<file path="config.mk">
export PLATFORM = ihp-sg13g2
export DESIGN_NAME = unified_mem_arbiter
export DESIGN_NICKNAME = d
export VERILOG_FILES = /design/src/rtl/mem_arb_pkg.sv /design/src/rtl/grant_phase.sv /design/src/rtl/unified_mem_arbiter.sv
export SDC_FILE = /design/constraint.sdc
export NUM_CORES = 1
export LEC_CHECK = 0
export ABC_CLOCK_PERIOD_IN_PS = 1200
export BUFFER_PORTS_ARGS = -buffer_cell sg13g2_buf_4
export CAP_MARGIN = 40
export CELL_PAD_IN_SITES_DETAIL_PLACEMENT = 1
export CELL_PAD_IN_SITES_GLOBAL_PLACEMENT = 1
export CORE_MARGIN = 24
export CORE_UTILIZATION = 40
export CTS_CLUSTER_DIAMETER = 30
export DETAILED_ROUTE_END_ITERATION = 16
export HOLD_SLACK_MARGIN = 0.02
export MAX_ROUTING_LAYER = Metal4
export PLACE_DENSITY = 0.85
export SLEW_MARGIN = 20
export SYNTH_ARGS = -nofsm -noshare
export SYNTH_HDL_FRONTEND = slang
export SYNTH_SLANG_ARGS = --single-unit
</file>
<file path="constraint.sdc">
create_clock -name clk -period 1.2 [get_ports clk]
set_clock_uncertainty 0.05 [all_clocks]
set_input_delay 0.06 -clock clk [delete_from_list [all_inputs] [get_ports clk]]
set_output_delay 0.06 -clock clk [all_outputs]
set_load 0.02 [all_outputs]
</file>
<file path="src/rtl/mem_arb_pkg.sv">
// ----------------------------------------------------------------------------
// mem_arb_pkg
// Shared definitions for the unified instruction/data memory arbiter:
//   - default address/data widths
//   - all-ones byte-enable constant used for instruction fetches
//   - arbiter FSM state encoding
// ----------------------------------------------------------------------------
package mem_arb_pkg;

    localparam int ADDR_W_DEF = 32;
    localparam int DATA_W_DEF = 32;
    localparam int BE_W_DEF   = DATA_W_DEF / 8;

    // Fetches always read a full word.
    localparam logic [BE_W_DEF-1:0] BE_ALL = {BE_W_DEF{1'b1}};

    typedef enum logic [1:0] {
        IDLE    = 2'b00,
        GRANT_I = 2'b01,
        GRANT_D = 2'b10
    } arb_state_e;

endpackage

</file>
<file path="src/rtl/grant_phase.sv">
// ----------------------------------------------------------------------------
// grant_phase
// Single priority flop for the memory arbiter. After a grant completes it
// remembers who was just served so the other side wins the next contention.
// Ports:
//   clk      - system clock
//   rst      - synchronous active-high reset (phase -> 0, data preferred)
//   done     - a grant completes this cycle
//   served_d - the completing grant belonged to the data side
//   phase    - 0 = data preferred, 1 = fetch preferred
// ----------------------------------------------------------------------------
module grant_phase
    import mem_arb_pkg::*;
(
    input  logic clk,
    input  logic rst,
    input  logic done,
    input  logic served_d,
    output logic phase
);

    logic phase_r;

    // Priority bit: flips preference toward whoever was not just served.
    always_ff @(posedge clk) begin
        if (rst) begin
            phase_r <= 1'b0;
        end else if (done) begin
            phase_r <= served_d;
        end else begin
            phase_r <= phase_r;
        end
    end

    assign phase = phase_r;

endmodule

</file>
<file path="src/rtl/unified_mem_arbiter.sv">
// ----------------------------------------------------------------------------
// unified_mem_arbiter
// Shares one single-port memory between the instruction-fetch stage and the
// load/store stage. One requester is granted at a time; under contention the
// grant alternates (data, fetch, data, ...). The memory request is
// registered and held constant until the memory signals mem_ready, after
// which the winner gets a one-cycle valid pulse with its read data.
// Ports:
//   clk, rst                      - clock, synchronous active-high reset
//   if_req/if_addr                - fetch request and address
//   if_rdata/if_valid             - fetched word and completion pulse
//   d_req/d_we/d_be/d_addr/d_wdata- data request (load or store)
//   d_rdata/d_valid               - load data and completion pulse
//   mem_req/mem_we/mem_be/
//   mem_addr/mem_wdata            - registered memory request
//   mem_ready/mem_rdata           - memory completion and read data
//   stall                         - some request is still unserved
//   phase                         - 0 = data preferred, 1 = fetch preferred
// ----------------------------------------------------------------------------
module unified_mem_arbiter
    import mem_arb_pkg::*;
#(
    parameter int ADDR_W = ADDR_W_DEF,
    parameter int DATA_W = DATA_W_DEF
) (
    input  logic                clk,
    input  logic                rst,
    input  logic                if_req,
    input  logic [ADDR_W-1:0]   if_addr,
    output logic [DATA_W-1:0]   if_rdata,
    output logic                if_valid,
    input  logic                d_req,
    input  logic                d_we,
    input  logic [DATA_W/8-1:0] d_be,
    input  logic [ADDR_W-1:0]   d_addr,
    input  logic [DATA_W-1:0]   d_wdata,
    output logic [DATA_W-1:0]   d_rdata,
    output logic                d_valid,
    output logic                mem_req,
    output logic                mem_we,
    output logic [DATA_W/8-1:0] mem_be,
    output logic [ADDR_W-1:0]   mem_addr,
    output logic [DATA_W-1:0]   mem_wdata,
    input  logic                mem_ready,
    input  logic [DATA_W-1:0]   mem_rdata,
    output logic                stall,
    output logic                phase
);

    localparam int BE_W = DATA_W / 8;
    localparam logic [BE_W-1:0] FETCH_BE =
        (BE_W == BE_W_DEF) ? BE_W'(BE_ALL) : {BE_W{1'b1}};

    arb_state_e          state_r;
    arb_state_e          state_next_s;

    logic                mem_req_r;
    logic                mem_we_r;
    logic [BE_W-1:0]     mem_be_r;
    logic [ADDR_W-1:0]   mem_addr_r;
    logic [DATA_W-1:0]   mem_wdata_r;
    logic [DATA_W-1:0]   if_rdata_r;
    logic [DATA_W-1:0]   d_rdata_r;
    logic                if_valid_r;
    logic                d_valid_r;

    logic                fetch_pend_s;
    logic                data_pend_s;
    logic                win_i_s;
    logic                win_d_s;
    logic                load_i_s;
    logic                load_d_s;
    logic                done_i_s;
    logic                done_d_s;
    logic                phase_s;

    // A requester whose valid is pulsing still holds req for this cycle;
    // masking it stops the same request from being issued twice.
    assign fetch_pend_s = if_req & ~if_valid_r;
    assign data_pend_s  = d_req  & ~d_valid_r;

    // Contention is settled by the phase bit; otherwise the lone requester wins.
    assign win_i_s = fetch_pend_s & (~data_pend_s | phase_s);
    assign win_d_s = data_pend_s  & (~fetch_pend_s | ~phase_s);

    // Next-state and grant/completion strobes.
    always_comb begin
        state_next_s = state_r;
        load_i_s     = 1'b0;
        load_d_s     = 1'b0;
        done_i_s     = 1'b0;
        done_d_s     = 1'b0;
        case (state_r)
            IDLE: begin
                if (win_i_s) begin
                    state_next_s = GRANT_I;
                    load_i_s     = 1'b1;
                end else if (win_d_s) begin
                    state_next_s = GRANT_D;
                    load_d_s     = 1'b1;
                end else begin
                    state_next_s = IDLE;
                end
            end
            GRANT_I: begin
                if (mem_ready) begin
                    state_next_s = IDLE;
                    done_i_s     = 1'b1;
                end else begin
                    state_next_s = GRANT_I;
                end
            end
            GRANT_D: begin
                if (mem_ready) begin
                    state_next_s = IDLE;
                    done_d_s     = 1'b1;
                end else begin
                    state_next_s = GRANT_D;
                end
            end
            default: begin
                state_next_s = IDLE;
            end
        endcase
    end

    // FSM state register.
    always_ff @(posedge clk) begin
        if (rst) begin
            state_r <= IDLE;
        end else begin
            state_r <= state_next_s;
        end
    end

    // Memory request registers: loaded on grant, held until completion.
    always_ff @(posedge clk) begin
        if (rst) begin
            mem_req_r   <= 1'b0;
            mem_we_r    <= 1'b0;
            mem_be_r    <= {BE_W{1'b0}};
            mem_addr_r  <= {ADDR_W{1'b0}};
            mem_wdata_r <= {DATA_W{1'b0}};
        end else if (load_i_s) begin
            mem_req_r   <= 1'b1;
            mem_we_r    <= 1'b0;
            mem_be_r    <= FETCH_BE;
            mem_addr_r  <= if_addr;
            mem_wdata_r <= {DATA_W{1'b0}};
        end else if (load_d_s) begin
            mem_req_r   <= 1'b1;
            mem_we_r    <= d_we;
            mem_be_r    <= d_be;
            mem_addr_r  <= d_addr;
            mem_wdata_r <= d_wdata;
        end else if (done_i_s || done_d_s) begin
            mem_req_r   <= 1'b0;
        end else begin
            mem_req_r   <= mem_req_r;
        end
    end

    // Completion pulses and read-data capture; stores leave d_rdata alone.
    always_ff @(posedge clk) begin
        if (rst) begin
            if_valid_r <= 1'b0;
            d_valid_r  <= 1'b0;
            if_rdata_r <= {DATA_W{1'b0}};
            d_rdata_r  <= {DATA_W{1'b0}};
        end else begin
            if_valid_r <= done_i_s;
            d_valid_r  <= done_d_s;
            if (done_i_s) begin
                if_rdata_r <= mem_rdata;
            end
            if (done_d_s && !mem_we_r) begin
                d_rdata_r <= mem_rdata;
            end
        end
    end

    grant_phase u_grant_phase (
        .clk      (clk),
        .rst      (rst),
        .done     (done_i_s | done_d_s),
        .served_d (done_d_s),
        .phase    (phase_s)
    );

    assign mem_req   = mem_req_r;
    assign mem_we    = mem_we_r;
    assign mem_be    = mem_be_r;
    assign mem_addr  = mem_addr_r;
    assign mem_wdata = mem_wdata_r;
    assign if_rdata  = if_rdata_r;
    assign if_valid  = if_valid_r;
    assign d_rdata   = d_rdata_r;
    assign d_valid   = d_valid_r;
    assign phase     = phase_s;

    // Stall is combinational so the pipeline freezes in the request cycle.
    assign stall = (if_req & ~if_valid_r) | (d_req & ~d_valid_r);

endmodule

</file>
# After elaboration in Yosys (flattened, before gate mapping)
# Index checks and enable logic that the tools add are counted.
# totals
out_inout_bits,138
regBits,139
# op_classes
n_bitwise,13
n_eq_ne,2
n_reduce_logical,7
muxes,20
# ops
cell,count
2-to-1 mux 32 bit,2
2-to-1 mux 1 bit,12
2-to-1 mux 4 bit,2
2-to-1 mux 2 bit,3
one-hot mux 2 bit (3 select lines),1
inverter 1 bit,5
bitwise AND 1 bit,4
OR 1 bit,4
nonzero test 3 bit,1
equality test 2 x 1 -> 1 bit (second input constant),1
equality test 2 bit (second input constant),1
logical NOT 2 bit,1
nonzero test 2 bit,1
OR reduction 2 bit,1
logical AND 1 bit,1
logical NOT 1 bit,1
logical OR 1 bit,1

# Logic depth before layout (Yosys ltp)
# Gate-level depths: netlist of run 1.
# depth
word_depth,10
ltp_mapped,7
ltp_nobuf,4

# Modules after synthesis
# From an unflattened synthesis of run 1, not the netlist that was laid out.
# unflattened
hier_cells,747
area_unflattened_um2,12649.8
# by_module_without_submodules
mod,cells_each,area_per_inst_um2,instances,seq_area_each_um2
unified_mem_arbiter,742,12562.8,1,6760.5
grant_phase,5,87.1,1,49.0

# Worst setup path before layout of run 1
# No wires, ideal clock.
# synth_timing
kind,register -> register
startpoint,"register d_valid_r, in the netlist d_valid"
endpoint,"register mem_addr_r[20], in the netlist mem_addr[20]"
stages_incl_launch_ff,8
setup_time_ps,136
t_arrival_ps,799
path_buffers,3
slack_ps,215
synth_period_minus_slack_ps,985
required_ps,1014
cell_sequence,dfrbpq_1 -> nor2b_1 -> buf_4 -> nand2b_2 -> buf_4 -> buf_4 -> a21oi_1 -> nor4_2
# synth_between
elab_chain_len,8
word_cells_on_any_way,13
classes_between,mux (6); bitwise (6); reduce/logical (1)
# synth_rtl
item,line_no,rtl
start: declaration,unified_mem_arbiter.sv:65,logic d_valid_r;
start signal: assignment,unified_mem_arbiter.sv:172,d_valid_r <= done_d_s;
inverter 1 bit (*),unified_mem_arbiter.sv:80,assign data_pend_s = d_req & ~d_valid_r;
bitwise AND 1 bit (*),unified_mem_arbiter.sv:80,
inverter 1 bit,unified_mem_arbiter.sv:83,assign win_i_s = fetch_pend_s & (~data_pend_s | phase_s);
OR 1 bit,unified_mem_arbiter.sv:83,
bitwise AND 1 bit,unified_mem_arbiter.sv:83,
2-to-1 mux 1 bit,unified_mem_arbiter.sv:95,if (win_i_s) begin
2-to-1 mux 1 bit,unified_mem_arbiter.sv:93,case (state_r)
2-to-1 mux 32 bit / nonzero test 2 bit (equally long branches),--,
end signal: assignment,unified_mem_arbiter.sv:142,mem_addr_r <= {ADDR_W{1'b0}};
end signal: assignment,unified_mem_arbiter.sv:148,mem_addr_r <= if_addr;
end signal: assignment,unified_mem_arbiter.sv:154,mem_addr_r <= d_addr;
end: declaration,unified_mem_arbiter.sv:60,logic [ADDR_W-1:0] mem_addr_r;
# Mark *: on every way between the ends. The rest lies on a longest branch, timed or not.
# A chain may end at the register's enable or synchronous reset.

# Worst setup path after layout of run 1
# layout_timing
startpoint,"register d_valid_r, in the netlist d_valid"
endpoint,"register mem_addr_r[25], in the netlist mem_addr[25]"
# The elaborated chain is that of the path after synthesis.

==> impl_table.tex, run 1 <==
\begin{tabular}{lr}
\hline
Metric & Value \\
\hline
\multicolumn{2}{l}{\textbf{Setup path}} \\
Critical Path End Type & register \\
Reg-to-reg critical path startpoint & d\_valid \\
Number of buffers and inverters on the critical path & 2 \\
Startpoint of the most critical setup path & d\_valid \\
Slowest Stage Delay on Critical Path & around 0.24 ns \\
Data arrival time of the worst path & approximately 1.5 ns \\
Family of cells with the greatest summed delay on the critical path & simple AND/OR/NAND/NOR gates \\
Critical Path Source Type & register \\
Cell at the slowest stage of the critical path & sg13g2\_nor4\_2 \\
Worst path required time & about 1.3 ns \\
Cells along the critical path & nand2b\_1 -> nor2\_2 -> buf\_2 -> buf\_1 -> nor3\_2 -> nor4\_2 \\
Largest driver fanout on the critical path & 4 \\
Type of the setup path with the least slack & reg -> reg \\
\multicolumn{2}{l}{\textbf{Power}} \\
Pwr dens & just under 700 nW/um\^{}2 \\
Power dissipated by switching net loads & between 3 and 4 mW \\
Net switching share of the total power & between 20\% and 30\% \\
Clock Power Share & a little under two fifths \\
Proportion of power drawn by combinational gates & 17.6\% \\
Sequential power share & 44.0\% \\
Total internal power & 11.9 mW \\
Leakage power & roughly 600 nW \\
VDD IR max & between 7 and 8 mV \\
\multicolumn{2}{l}{\textbf{Floorplanning}} \\
Chip Height & between 200 and 250 um \\
Number of standard-cell rows in the floorplan & 46 \\
Core region area & 31200 um\^{}2 \\
Die footprint & $\sim$52000 um\^{}2 \\
Number of well taps & 0 \\
Number of I/O pins & around 280 \\
Horizontal extent of the die & about 230 um \\
Initial cell density of the core & between 40\% and 50\% \\
\multicolumn{2}{l}{\textbf{STA}} \\
Pins over their fanout limit & 1 \\
Setup repair after global routing missed its margin & true \\
Setup Viol. Count Final & 49 \\
Slew Limit Headroom & between 90\% and 100\% \\
Hold\_ws & about 0.065 ns \\
Crit path time final & approximately 1.3 ns \\
Final hold vios & 0 \\
Worst-margin pin slew & approximately 0.24 ns \\
Fin crit share & 109\% \\
Smallest setup slack after layout & -0.111 ns \\
Fmax & $\sim$760 MHz \\
Final Max Slew Viols & 0 \\
\multicolumn{2}{l}{\textbf{CTS}} \\
Later-pin clock latency in the skew report & 0.37 ns \\
Worst-path clk slew & $\sim$0.030 ns \\
Cts bufs inserted & a little under 50 \\
Clk buf depth & 3 \\
Clock tree from TritonCTS & done \\
H-tree depth & 5 \\
Clock sinks & about 140 \\
Buffer cell driving the clock tree root & sg13g2\_buf\_8 \\
\multicolumn{2}{l}{\textbf{Routing}} \\
Via density per instance & slightly above 6 \\
Vias & around 9000 \\
Number of detailed-routing iterations run before antenna repair & 5 \\
Metal2 wire length & 32.8 mm \\
Metal4 wirelength from detailed routing & $\sim$4.6 mm \\
DRC & 0 \\
Metal3 wire length & $\sim$22 mm \\
Antenna violation net count after detailed routing & 0 \\
Number of DRC markers in iteration 0 & just over 800 \\
Total wire length after detailed routing & 59.7 mm \\
Average wire length per cell after detail routing & between 40 and 50 um \\
\multicolumn{2}{l}{\textbf{Global route}} \\
Total global routing overflow & 0 \\
Via count of the first global-routing pass & 8691 \\
First-pass GRT wire length & 75.6 mm \\
Maximum number of pins on one net before global-route repair & 17 \\
Initial antenna violation count & 0 \\
GR Util All Layers & 18.4\% \\
\multicolumn{2}{l}{\textbf{Hold path}} \\
Beginning of the worst hold path & d\_addr[30] \\
Min-Delay Path Class & in -> reg \\
\multicolumn{2}{l}{\textbf{Placement}} \\
Detail Placement HPWL & roughly 32 mm \\
Number of placed instances with taps included & 1210 \\
Number of buffers inserted by port buffering & around 280 \\
RD Place Congestion & 0.758 \\
\multicolumn{2}{l}{\textbf{Final layout}} \\
Layout fillers & around 1800 \\
Post-layout utilization of the core & between 70\% and 80\% \\
Nets & 1550 \\
Fraction of final layout cells sized beyond drive strength 1 & around two fifths \\
Area added between synthesis and finish & 75.9\% \\
Antenna cells & 0 \\
Fin cells & approximately 1400 \\
\multicolumn{2}{l}{\textbf{Logic synthesis}} \\
Synth unique cells & 26 \\
Portion of synthesized cell area occupied by the leading cell type & a little over half \\
Total standard cell area after synthesis & 12900 um\^{}2 \\
Cells after Synth & between 700 and 800 \\
Post-synthesis sequential area ratio & a little over half \\
Most area-consuming cells after synthesis & sg13g2\_dfrbpq\_1, sg13g2\_nand2\_1, sg13g2\_a21oi\_1 \\
Library cell with the largest summed area after synthesis & sg13g2\_dfrbpq\_1 \\
Syn. warnings & 1 \\
Synthesized area per cell & around 17 um\^{}2 \\
Number of synthesized register bits & 139 \\
\multicolumn{2}{l}{\textbf{Status}} \\
Violated checks & max-fanout violations, negative setup slack \\
Status & finished, violations left \\
\multicolumn{2}{l}{\textbf{Flow run}} \\
Total of max-cap violations & 0 \\
\hline
\end{tabular}
-- what timing repair did --
item,4_1_cts,5_1_grt
setup buffers,2,19
gates resized for setup,2,118
pin swaps,1,13
hold endpoints to repair,139,0
hold buffers,131,0
endpoints found under the setup margin,10,123
-- final timing paths --
check                                    end  slack [ns]  depth (start not counted)
worst max register to register  mem_addr[25]       -0.11                          6
worst min-delay path            mem_addr[30]        0.06                          5
worst min register to register    d_rdata[0]        0.25                          2
worst max-delay path            mem_addr[25]       -0.11                          6
-- tightest hold or removal path: stages --
cell and delay [ns]:
sg13g2_buf_4 0.06, sg13g2_nor3_1 0.04, sg13g2_o21ai_1 0.07, sg13g2_a21oi_2 0.05, sg13g2_nor4_2 0.12
-- cell type report --
cell class / count / area, um^2 / area share [%]
Tie cell: 139 / 1010 / 4.45
Sequential cell: 139 / 6820 / 30.0
Multi-Input combinational cell: 534 / 5460 / 24.1
Clock inverter: 11 / 59.9 / 0.264
Timing Repair Buffer: 549 / 7840 / 34.6
Clock buffer: 49 / 1500 / 6.63
-- synthesized netlist by cell type (all sizes together) --
master / count
dfrbpq: 139
nor2b: 3
a21o: 1
nand3: 1
nor4: 32
and3: 1
nand2: 206
o21ai: 35
a221oi: 2
or2: 3
tiehi: 1
nor3: 64
a22oi: 4
nand3b: 2
a21oi: 136
nand2b: 5
nor2: 39
buf: 74
-- cell usage in the layout (no fill, tap or decap), types with 2 or more instances in the layout --
master | netlist | final
sg13g2_nand2_1 | 175 | 168
sg13g2_dfrbpq_2 | 0 | 5
sg13g2_nand2_2 | 31 | 38
sg13g2_buf_2 | 23 | 35
sg13g2_tiehi | 1 | 139
sg13g2_nor2_1 | 34 | 33
sg13g2_nor2b_2 | 0 | 2
sg13g2_a21oi_1 | 105 | 63
sg13g2_nor4_1 | 8 | 3
sg13g2_nor4_2 | 24 | 29
sg13g2_or2_1 | 3 | 2
sg13g2_nor3_2 | 0 | 10
sg13g2_inv_1 | 0 | 11
sg13g2_nand3b_1 | 2 | 2
sg13g2_nand2b_1 | 4 | 3
sg13g2_a21oi_2 | 31 | 73
sg13g2_buf_1 | 11 | 67
sg13g2_buf_8 | 17 | 64
sg13g2_dlygate4sd3_1 | 0 | 131
sg13g2_o21ai_1 | 35 | 35
sg13g2_buf_4 | 23 | 284
sg13g2_a221oi_1 | 2 | 2
sg13g2_buf_16 | 0 | 17
sg13g2_nor3_1 | 64 | 54
sg13g2_nand2b_2 | 1 | 2
sg13g2_a22oi_1 | 4 | 4
sg13g2_dfrbpq_1 | 139 | 134
sg13g2_nor2_2 | 5 | 6
-- layer usage --
metal   vias to the layer above  track usage, %  part of all wire (%)
Metal1                     3864               -                     -
Metal2                     4496            36.7                    55
Metal3                      485            17.5                    37
Metal4                        0            1.08                   7.7
Metal5                        -               -                     0
-- state kept, by name, indices dropped and copies added, names as in the netlist --
| register | flops |
|---|---|
| d_rdata | 32 |
| d_valid | 1 |
| if_rdata | 32 |
| if_valid | 1 |
| mem_addr | 32 |
| mem_be | 4 |
| mem_req | 1 |
| mem_wdata | 32 |
| mem_we | 1 |
| state_r | 2 |
| u_grant_phase.phase | 1 |
-- stage by stage --
| stage | instance area (um^2) | power (mW) | setup slack [ns] | setup TNS (ns) |
|---|---|---|---|---|
| after floorplan | 13900 | 7.89 | 0.215 | 0 |
| after global placement | 18200 | 8.78 | -0.0161 | -0.0805 |
| after detailed placement | 18200 | 8.83 | -0.0250 | -0.0290 |
| after CTS | 21900 | 14.9 | 0.0176 | 0 |
| after global routing | 22700 | 15.9 | -0.161 | -4.11 |
| final | 22700 | 15.6 | -0.111 | -1.49 |
-- cells by family after synthesis --
family	share of synthesized area, %
DFF	52.8
other	0.0563
buffers and inverters	7.93
AOI/OAI and AO/OA	14.0
and+or+nand+nor	25.2
-- power by group through the flow --
stage / Combinational, mW / Sequential (mW) / Clock [mW]
detailed placement: 1.97 / 6.86 / 0
CTS: 2.28 / 6.81 / 5.77
global route: 2.88 / 6.87 / 6.19
global placement: 1.93 / 6.85 / 0
floorplan: 0.894 / 6.99 / 0
finish: 2.74 / 6.85 / 5.98
Note: power is estimated with default switching activity, not from simulation.
==> run 2, diff against run 1 <==
Settings changed: ABC_CLOCK_PERIOD_IN_PS 1200 to 1100, CORE_UTILIZATION 40 to 36, PLACE_DENSITY 0.85 to 0.81, SKIP_LAST_GASP set to 1.
Clock period 1.2 ns to 1.1 ns, I/O delays scaled along.
==> impl_table.tex, run 2 (same netlist as run 1, synthesis figures left out) <==
\begin{tabular}{lr}
\hline
Metric & Value \\
\hline
\multicolumn{2}{l}{\textbf{Status}} \\
Status & finished, violations left (unchanged) \\
Violated checks & max-fanout violations, negative setup slack (unchanged) \\
\multicolumn{2}{l}{\textbf{Floorplanning}} \\
Horizontal extent of the die & 237 um (was 228 um) \\
Initial cell density of the core & 36.8\% (was 41.3\%) \\
Number of standard-cell rows in the floorplan & 49 (was 46) \\
Die footprint & 56300 um\^{}2 (was 51800 um\^{}2) \\
Chip Height & 237 um (was 228 um) \\
Core region area & 35000 um\^{}2 (was 31200 um\^{}2) \\
Number of well taps & 0 (unchanged) \\
Number of I/O pins & 276 (unchanged) \\
\multicolumn{2}{l}{\textbf{Setup path}} \\
Critical Path End Type & register (unchanged) \\
Worst setup slack for register-to-register paths & -0.07 ns (was -0.11 ns) \\
Data arrival time of the worst path & 1.34 ns (was 1.45 ns) \\
Type of the setup path with the least slack & reg -> reg (unchanged) \\
Critical Path Source Type & register (unchanged) \\
Reg-to-reg critical path startpoint & d\_valid (unchanged) \\
Startpoint of the most critical setup path & d\_valid (unchanged) \\
Slowest Stage Delay on Critical Path & 0.19 ns (was 0.24 ns) \\
Cells along the critical path & buf\_1 -> nand2b\_2 -> nor2\_2 -> buf\_8 -> buf\_4 -> nor3\_1 -> nor4\_2 (was nand2b\_1 -> nor2\_2 -> buf\_2 -> buf\_1 -> nor3\_2 -> nor4\_2) \\
Largest driver fanout on the critical path & 6 (was 4) \\
Endpoint of the most critical register-to-register path & mem\_addr[19] (was mem\_addr[25]) \\
Cell at the slowest stage of the critical path & sg13g2\_dfrbpq\_2 (was sg13g2\_nor4\_2) \\
R2R depth & 7 (was 6) \\
Worst path required time & 1.27 ns (was 1.34 ns) \\
\multicolumn{2}{l}{\textbf{Power}} \\
Proportion of power drawn by combinational gates & 18.9\% (was 17.6\%) \\
Power, Total & 17.0 mW (was 15.6 mW) \\
Sequential power share & 43.9\% (was 44.0\%) \\
Leakage power & 813 nW (was 610 nW) \\
Pwr dens & 718 nW/um\^{}2 (was 686 nW/um\^{}2) \\
Power dissipated by switching net loads & 3.75 mW (was 3.62 mW) \\
VDD IR max & 16.8 mV (was 7.71 mV) \\
Total internal power & 13.3 mW (was 11.9 mW) \\
Net switching share of the total power & 22.0\% (was 23.3\%) \\
Clock Power Share & 37.2\% (was 38.4\%) \\
\multicolumn{2}{l}{\textbf{STA}} \\
Final Max Slew Viols & 0 (unchanged) \\
Worst-margin pin slew & 0.244 ns (was 0.245 ns) \\
Smallest setup slack after layout & -0.0725 ns (was -0.111 ns) \\
Fin crit share & 107\% (was 109\%) \\
Pins over their fanout limit & 1 (unchanged) \\
Crit path time final & 1.17 ns (was 1.31 ns) \\
Setup Viol. Count Final & 45 (was 49) \\
Final hold vios & 0 (unchanged) \\
Setup repair after global routing missed its margin & true (unchanged) \\
Fmax & 853 MHz (was 763 MHz) \\
Slew Limit Headroom & 90.3\% (was 90.2\%) \\
\multicolumn{2}{l}{\textbf{Global route}} \\
Total global routing overflow & 0 (unchanged) \\
Initial antenna violation count & 0 (unchanged) \\
Maximum number of pins on one net before global-route repair & 17 (unchanged) \\
Via count of the first global-routing pass & 8521 (was 8691) \\
First-pass GRT wire length & 69.7 mm (was 75.6 mm) \\
GR Util All Layers & 15.4\% (was 18.4\%) \\
\multicolumn{2}{l}{\textbf{CTS}} \\
Buffer cell driving the clock tree root & sg13g2\_buf\_8 (unchanged) \\
Clk buf depth & 3 (unchanged) \\
Clock tree from TritonCTS & done (unchanged) \\
H-tree depth & 5 (unchanged) \\
Worst-path clk slew & 0.03 ns (about the same) \\
Clock sinks & 139 (unchanged) \\
Later-pin clock latency in the skew report & 0.37 ns (about the same) \\
Cts bufs inserted & 49 (unchanged) \\
\multicolumn{2}{l}{\textbf{Final layout}} \\
Antenna cells & 0 (unchanged) \\
Nets & 1578 (was 1550) \\
Area added between synthesis and finish & 84.0\% (was 75.9\%) \\
Most common cell after layout, fill and taps aside & sg13g2\_buf\_4 (unchanged) \\
Fin cells & 1449 (was 1421) \\
Layout fillers & 2088 (was 1847) \\
Fraction of final layout cells sized beyond drive strength 1 & 43.2\% (was 40.0\%) \\
Storage element area & 6820 um\^{}2 (unchanged) \\
Leading cell types in the layout, fill and taps excluded & sg13g2\_buf\_4, sg13g2\_nand2\_1, sg13g2\_tiehi (unchanged) \\
Area taken by multi-input logic gates & 5620 um\^{}2 (was 5460 um\^{}2) \\
\multicolumn{2}{l}{\textbf{Routing}} \\
Number of detailed-routing iterations run before antenna repair & 4 (was 5) \\
DRC & 0 (unchanged) \\
Metal3 wire length & 19.7 mm (was 22.3 mm) \\
Antenna violation net count after detailed routing & 0 (unchanged) \\
Average wire length per cell after detail routing & 37.2 um (was 42.0 um) \\
Metal2 wire length & 31.8 mm (was 32.8 mm) \\
Vias & 8470 (was 8845) \\
Total wire length after detailed routing & 53.9 mm (was 59.7 mm) \\
Number of DRC markers in iteration 0 & 604 (was 825) \\
Via density per instance & 5.85 (was 6.22) \\
Metal4 wirelength from detailed routing & 2.46 mm (was 4.62 mm) \\
Top routing layer used & Metal4 (unchanged) \\
\multicolumn{2}{l}{\textbf{Hold path}} \\
Number of instances on the worst hold path & 6 (was 5) \\
Capture endpoint of the worst hold path & mem\_addr[8] (was mem\_addr[30]) \\
Min-Delay Path Class & in -> reg (unchanged) \\
Beginning of the worst hold path & if\_req (was d\_addr[30]) \\
\multicolumn{2}{l}{\textbf{Placement}} \\
Detail Placement HPWL & 31.9 mm (was 31.8 mm) \\
Number of placed instances with taps included & 1224 (was 1210) \\
Number of buffers inserted by port buffering & 275 (unchanged) \\
RD Place Congestion & 0.711 (was 0.758) \\
\multicolumn{2}{l}{\textbf{Flow run}} \\
Total of max-cap violations & 0 (unchanged) \\
\hline
\end{tabular}
## run 2: changes by cell type in the layout (fill, tap and decap cells not counted), sizes merged
cell and delta:
dlygate4sd3 +4, buf +24
## run 2: layout make-up
type                    count  share of cell area [%]
repair buffers            577                    36.7
flip-flops and latches    139                    28.7
multi-input cells         534                    23.7
clock inverters            11                   0.252
clock buffers              49                    6.34
tie cells                 139                    4.25
## run 2: power by group through the flow
| stage | clock network (mW) | registers, mW | logic, mW |
|---|---|---|---|
| final | 6.34 | 7.47 | 3.22 |
| after global placement | 0 | 7.47 | 2.23 |
| after global routing | 6.65 | 7.48 | 3.39 |
| after detailed placement | 0 | 7.48 | 2.27 |
| after floorplan | 0 | 7.63 | 0.976 |
| after CTS | 6.32 | 7.43 | 2.65 |
## run 2: how the worst max path moves through the flow
stage | endpoint | slack (ns) | cells past startpoint
2_1_floorplan | mem_addr[20] | 0.12 | 7
3_3_place_gp | mem_addr[5] | -0.02 | 6
3_5_place_dp | mem_addr[5] | -0.07 | 6
4_1_cts | mem_addr[5] | -0.02 | 6
5_1_grt | mem_addr[21] | -0.11 | 8
6_report | mem_addr[19] | -0.07 | 7
## run 2: what timing repair did
item                       CTS  global route
setup endpoints to repair   89           110
hold endpoints to repair   138             1
setup buffers                6            25
hold buffers               134             1
pin swaps                    5            36
resized for setup           21           169
## run 2: routing by layer
| layer | up-vias | track usage (%) |
|---|---|---|
| Metal5 | - | - |
| Metal4 | 0 | 0.133 |
| Metal3 | 325 | 15.1 |
| Metal2 | 4230 | 31.1 |
| Metal1 | 3915 | - |
## run 2: stage by stage
| stage | instance area (um^2) | setup TNS [ns] | hold slack (ns) | setup WS, ns | utilization (%) |
|---|---|---|---|---|---|
| after floorplan | 13900 | 0 | 0.104 | 0.115 | - |
| after global placement | 18500 | -0.0179 | 0.171 | -0.0179 | 52.8 |
| after detailed placement | 18500 | -1.34 | 0.175 | -0.0726 | 52.8 |
| after CTS | 22400 | -0.0563 | 0.0275 | -0.0164 | 63.9 |
| after global routing | 23700 | -4.69 | 0.0685 | -0.114 | 67.7 |
| final | 23700 | -0.869 | 0.0800 | -0.0725 | 67.7 |
## run 2: critical path: cells and delay by family (launching register included)
kind,cells,cell delay (ns)
buffers and inverters,3,0.32
DFF,1,0.19
and+or+nand+nor,4,0.47
==> run 3, diff against run 2 <==
Settings changed: ABC_CLOCK_PERIOD_IN_PS 1100 to 1200, CORE_ASPECT_RATIO set to 0.8, CORE_UTILIZATION 36 to 40, PLACE_DENSITY 0.81 to 0.85.
Clock period 1.1 ns to 1.2 ns, I/O delays scaled along.
==> impl_table.tex, run 3 (same netlist as run 1, synthesis figures left out) <==
\begin{tabular}{lr}
\hline
Metric & Value \\
\hline
\multicolumn{2}{l}{\textbf{Global route}} \\
Total global routing overflow & 0 (unchanged) \\
GR Util All Layers & 18.2\% (was 15.4\%) \\
First-pass GRT wire length & 75.2 mm (was 69.7 mm) \\
Via count of the first global-routing pass & 8622 (was 8521) \\
Initial antenna violation count & 0 (unchanged) \\
Maximum number of pins on one net before global-route repair & 17 (unchanged) \\
\multicolumn{2}{l}{\textbf{Placement}} \\
Placement-stage cell area & 18100 um\^{}2 (was 18500 um\^{}2) \\
Setup WS pre-CTS & -0.104 ns (was -0.0726 ns) \\
RD Place Congestion & 0.748 (was 0.711) \\
Number of buffers inserted by port buffering & 275 (unchanged) \\
Number of placed instances with taps included & 1207 (was 1224) \\
Detail Placement HPWL & 32.3 mm (was 31.9 mm) \\
\multicolumn{2}{l}{\textbf{Routing}} \\
Number of detailed-routing iterations run before antenna repair & 5 (was 4) \\
Vias & 8390 (was 8470) \\
Antenna violation net count after detailed routing & 0 (unchanged) \\
Via density per instance & 5.91 (was 5.85) \\
Average wire length per cell after detail routing & 37.7 um (was 37.2 um) \\
Total wire length after detailed routing & 53.5 mm (was 53.9 mm) \\
Number of DRC markers in iteration 0 & 718 (was 604) \\
DRC & 0 (unchanged) \\
\multicolumn{2}{l}{\textbf{Setup path}} \\
Worst setup slack for register-to-register paths & 0.05 ns (was -0.07 ns) \\
Largest driver fanout on the critical path & 8 (was 6) \\
Worst path required time & 1.39 ns (was 1.27 ns) \\
Critical Path End Type & register (unchanged) \\
Most used cell along the critical path & sg13g2\_buf\_4 \\
Slowest Stage Delay on Critical Path & 0.39 ns (was 0.19 ns) \\
R2R depth & 6 (was 7) \\
Data arrival time of the worst path & 1.35 ns (was 1.34 ns) \\
Type of the setup path with the least slack & in -> reg (was reg -> reg) \\
Cells along the critical path & dlygate4sd3\_1 -> buf\_4 -> nor2b\_1 -> buf\_4 -> buf\_1 -> o21ai\_1 -> a21oi\_1 -> nor4\_2 (was buf\_1 -> nand2b\_2 -> nor2\_2 -> buf\_8 -> buf\_4 -> nor3\_1 -> nor4\_2) \\
Critical Path Source Type & primary input (was register) \\
Cell at the slowest stage of the critical path & sg13g2\_dlygate4sd3\_1 (was sg13g2\_dfrbpq\_2) \\
\multicolumn{2}{l}{\textbf{Power}} \\
Clock Power Share & 38.4\% (was 37.2\%) \\
Total internal power & 11.9 mW (was 13.3 mW) \\
Power, Total & 15.2 mW (was 17.0 mW) \\
Leakage power & 619 nW (was 813 nW) \\
Pwr dens & 685 nW/um\^{}2 (was 718 nW/um\^{}2) \\
Proportion of power drawn by combinational gates & 16.7\% (was 18.9\%) \\
VDD IR max & 10.1 mV (was 16.8 mV) \\
Net switching share of the total power & 22.0\% (about the same) \\
Power dissipated by switching net loads & 3.35 mW (was 3.75 mW) \\
Sequential power share & 44.9\% (was 43.9\%) \\
\multicolumn{2}{l}{\textbf{CTS}} \\
H-tree depth & 5 (unchanged) \\
Clk buf depth & 3 (unchanged) \\
Buffer cell driving the clock tree root & sg13g2\_buf\_8 (unchanged) \\
Cts bufs inserted & 49 (unchanged) \\
Clock sinks & 139 (unchanged) \\
Later-pin clock latency in the skew report & 0.37 ns (about the same) \\
Clock tree from TritonCTS & done (unchanged) \\
Worst-path clk slew & 0.03 ns (about the same) \\
\multicolumn{2}{l}{\textbf{Final layout}} \\
Area added between synthesis and finish & 72.5\% (was 84.0\%) \\
Post-layout utilization of the core & 71.5\% (was 67.7\%) \\
Fraction of final layout cells sized beyond drive strength 1 & 36.3\% (was 43.2\%) \\
Leading cell types in the layout, fill and taps excluded & sg13g2\_buf\_4, sg13g2\_nand2\_1, sg13g2\_tiehi (unchanged) \\
Most common cell after layout, fill and taps aside & sg13g2\_buf\_4 (unchanged) \\
Fin cells & 1419 (was 1449) \\
Antenna cells & 0 (unchanged) \\
Nets & 1548 (was 1578) \\
Design area & 22200 um\^{}2 (was 23700 um\^{}2) \\
\multicolumn{2}{l}{\textbf{Floorplanning}} \\
Initial cell density of the core & 41.5\% (was 36.8\%) \\
Number of well taps & 0 (unchanged) \\
Number of standard-cell rows in the floorplan & 41 (was 49) \\
Die footprint & 51900 um\^{}2 (was 56300 um\^{}2) \\
Number of I/O pins & 276 (unchanged) \\
Core region area & 31100 um\^{}2 (was 35000 um\^{}2) \\
Horizontal extent of the die & 249 um (was 237 um) \\
Chip Height & 209 um (was 237 um) \\
\multicolumn{2}{l}{\textbf{STA}} \\
Setup Viol. Count Final & 0 (was 45) \\
Final Max Slew Viols & 0 (unchanged) \\
Fmax & 860 MHz \\
Worst-margin pin slew & 0.269 ns (was 0.244 ns) \\
Crit path time final & 1.16 ns \\
Slew Limit Headroom & 89.3\% (was 90.3\%) \\
Aggregate negative setup slack & 0 ns (was -0.869 ns) \\
Final hold vios & 0 (unchanged) \\
Pins over their fanout limit & 1 (unchanged) \\
Smallest setup slack after layout & 0.0371 ns (was -0.0725 ns) \\
Hold\_ws & 0.0512 ns (was 0.0800 ns) \\
Setup repair after global routing missed its margin & true (unchanged) \\
Fin crit share & between 90\% and 100\% \\
\multicolumn{2}{l}{\textbf{Flow run}} \\
Total of max-cap violations & 0 (unchanged) \\
\multicolumn{2}{l}{\textbf{Status}} \\
Violated checks & max-fanout violations (was max-fanout violations, negative setup slack) \\
Status & finished, violations left (unchanged) \\
\multicolumn{2}{l}{\textbf{Hold path}} \\
Min-Delay Path Class & in -> reg (unchanged) \\
Number of instances on the worst hold path & 5 (was 6) \\
\hline
\end{tabular}
[run 3: cell count changes in the layout (fill, tap and decap cells not counted), sizes merged]
cell	delta
buf	-30
[run 3: repair_timing]
item / in CTS / in global routing
pin swaps: 1 / 11
setup buffers: 2 / 15
hold endpoints to repair: 139 / 1
hold buffers: 134 / 1
setup endpoints to repair: 18 / 111
gates resized for setup: 8 / 47
[run 3: metal layers]
layer   vias up  routed length, um  global-route usage [%]  share of wire [%]
Metal5        -                  0                       -                  0
Metal4        0               2740                   0.843                5.1
Metal3      378              21200                    18.3                 40
Metal2     4144              29600                    35.4                 55
Metal1     3868                  -                       -                  -
[run 3: cell type report]
type	count	area [um^2]
clock buffers	49	1500
flip-flops and latches	139	6810
repair buffers	547	7630
tie cells	139	1010
fillers	1873	8850
multi-input cells	534	5230
clock inverters	11	59.9
[run 3: final timing paths]
check | start | endpoint
min reg2reg | mem_wdata[4] | mem_wdata[4]
max | if_req | mem_addr[16]
max reg2reg | state_r[1] | mem_wdata[27]
min | d_addr[8] | mem_addr[8]
[run 3: worst max-delay path, delay by kind of cell]
kind                   cells  cell delay, ns
AO/OA/AOI/OAI              2            0.24
buffers and inverters      4            0.83
AND/OR/NAND/NOR            2            0.23
[run 3: power groups by stage]
stage	sequential [mW]	clock [mW]	combinational [mW]
after global routing	6.85	6.08	2.71
after floorplan	6.99	0	0.894
after detailed placement	6.86	0	1.99
after global placement	6.85	0	1.94
after CTS	6.81	5.77	2.31
final	6.84	5.84	2.55
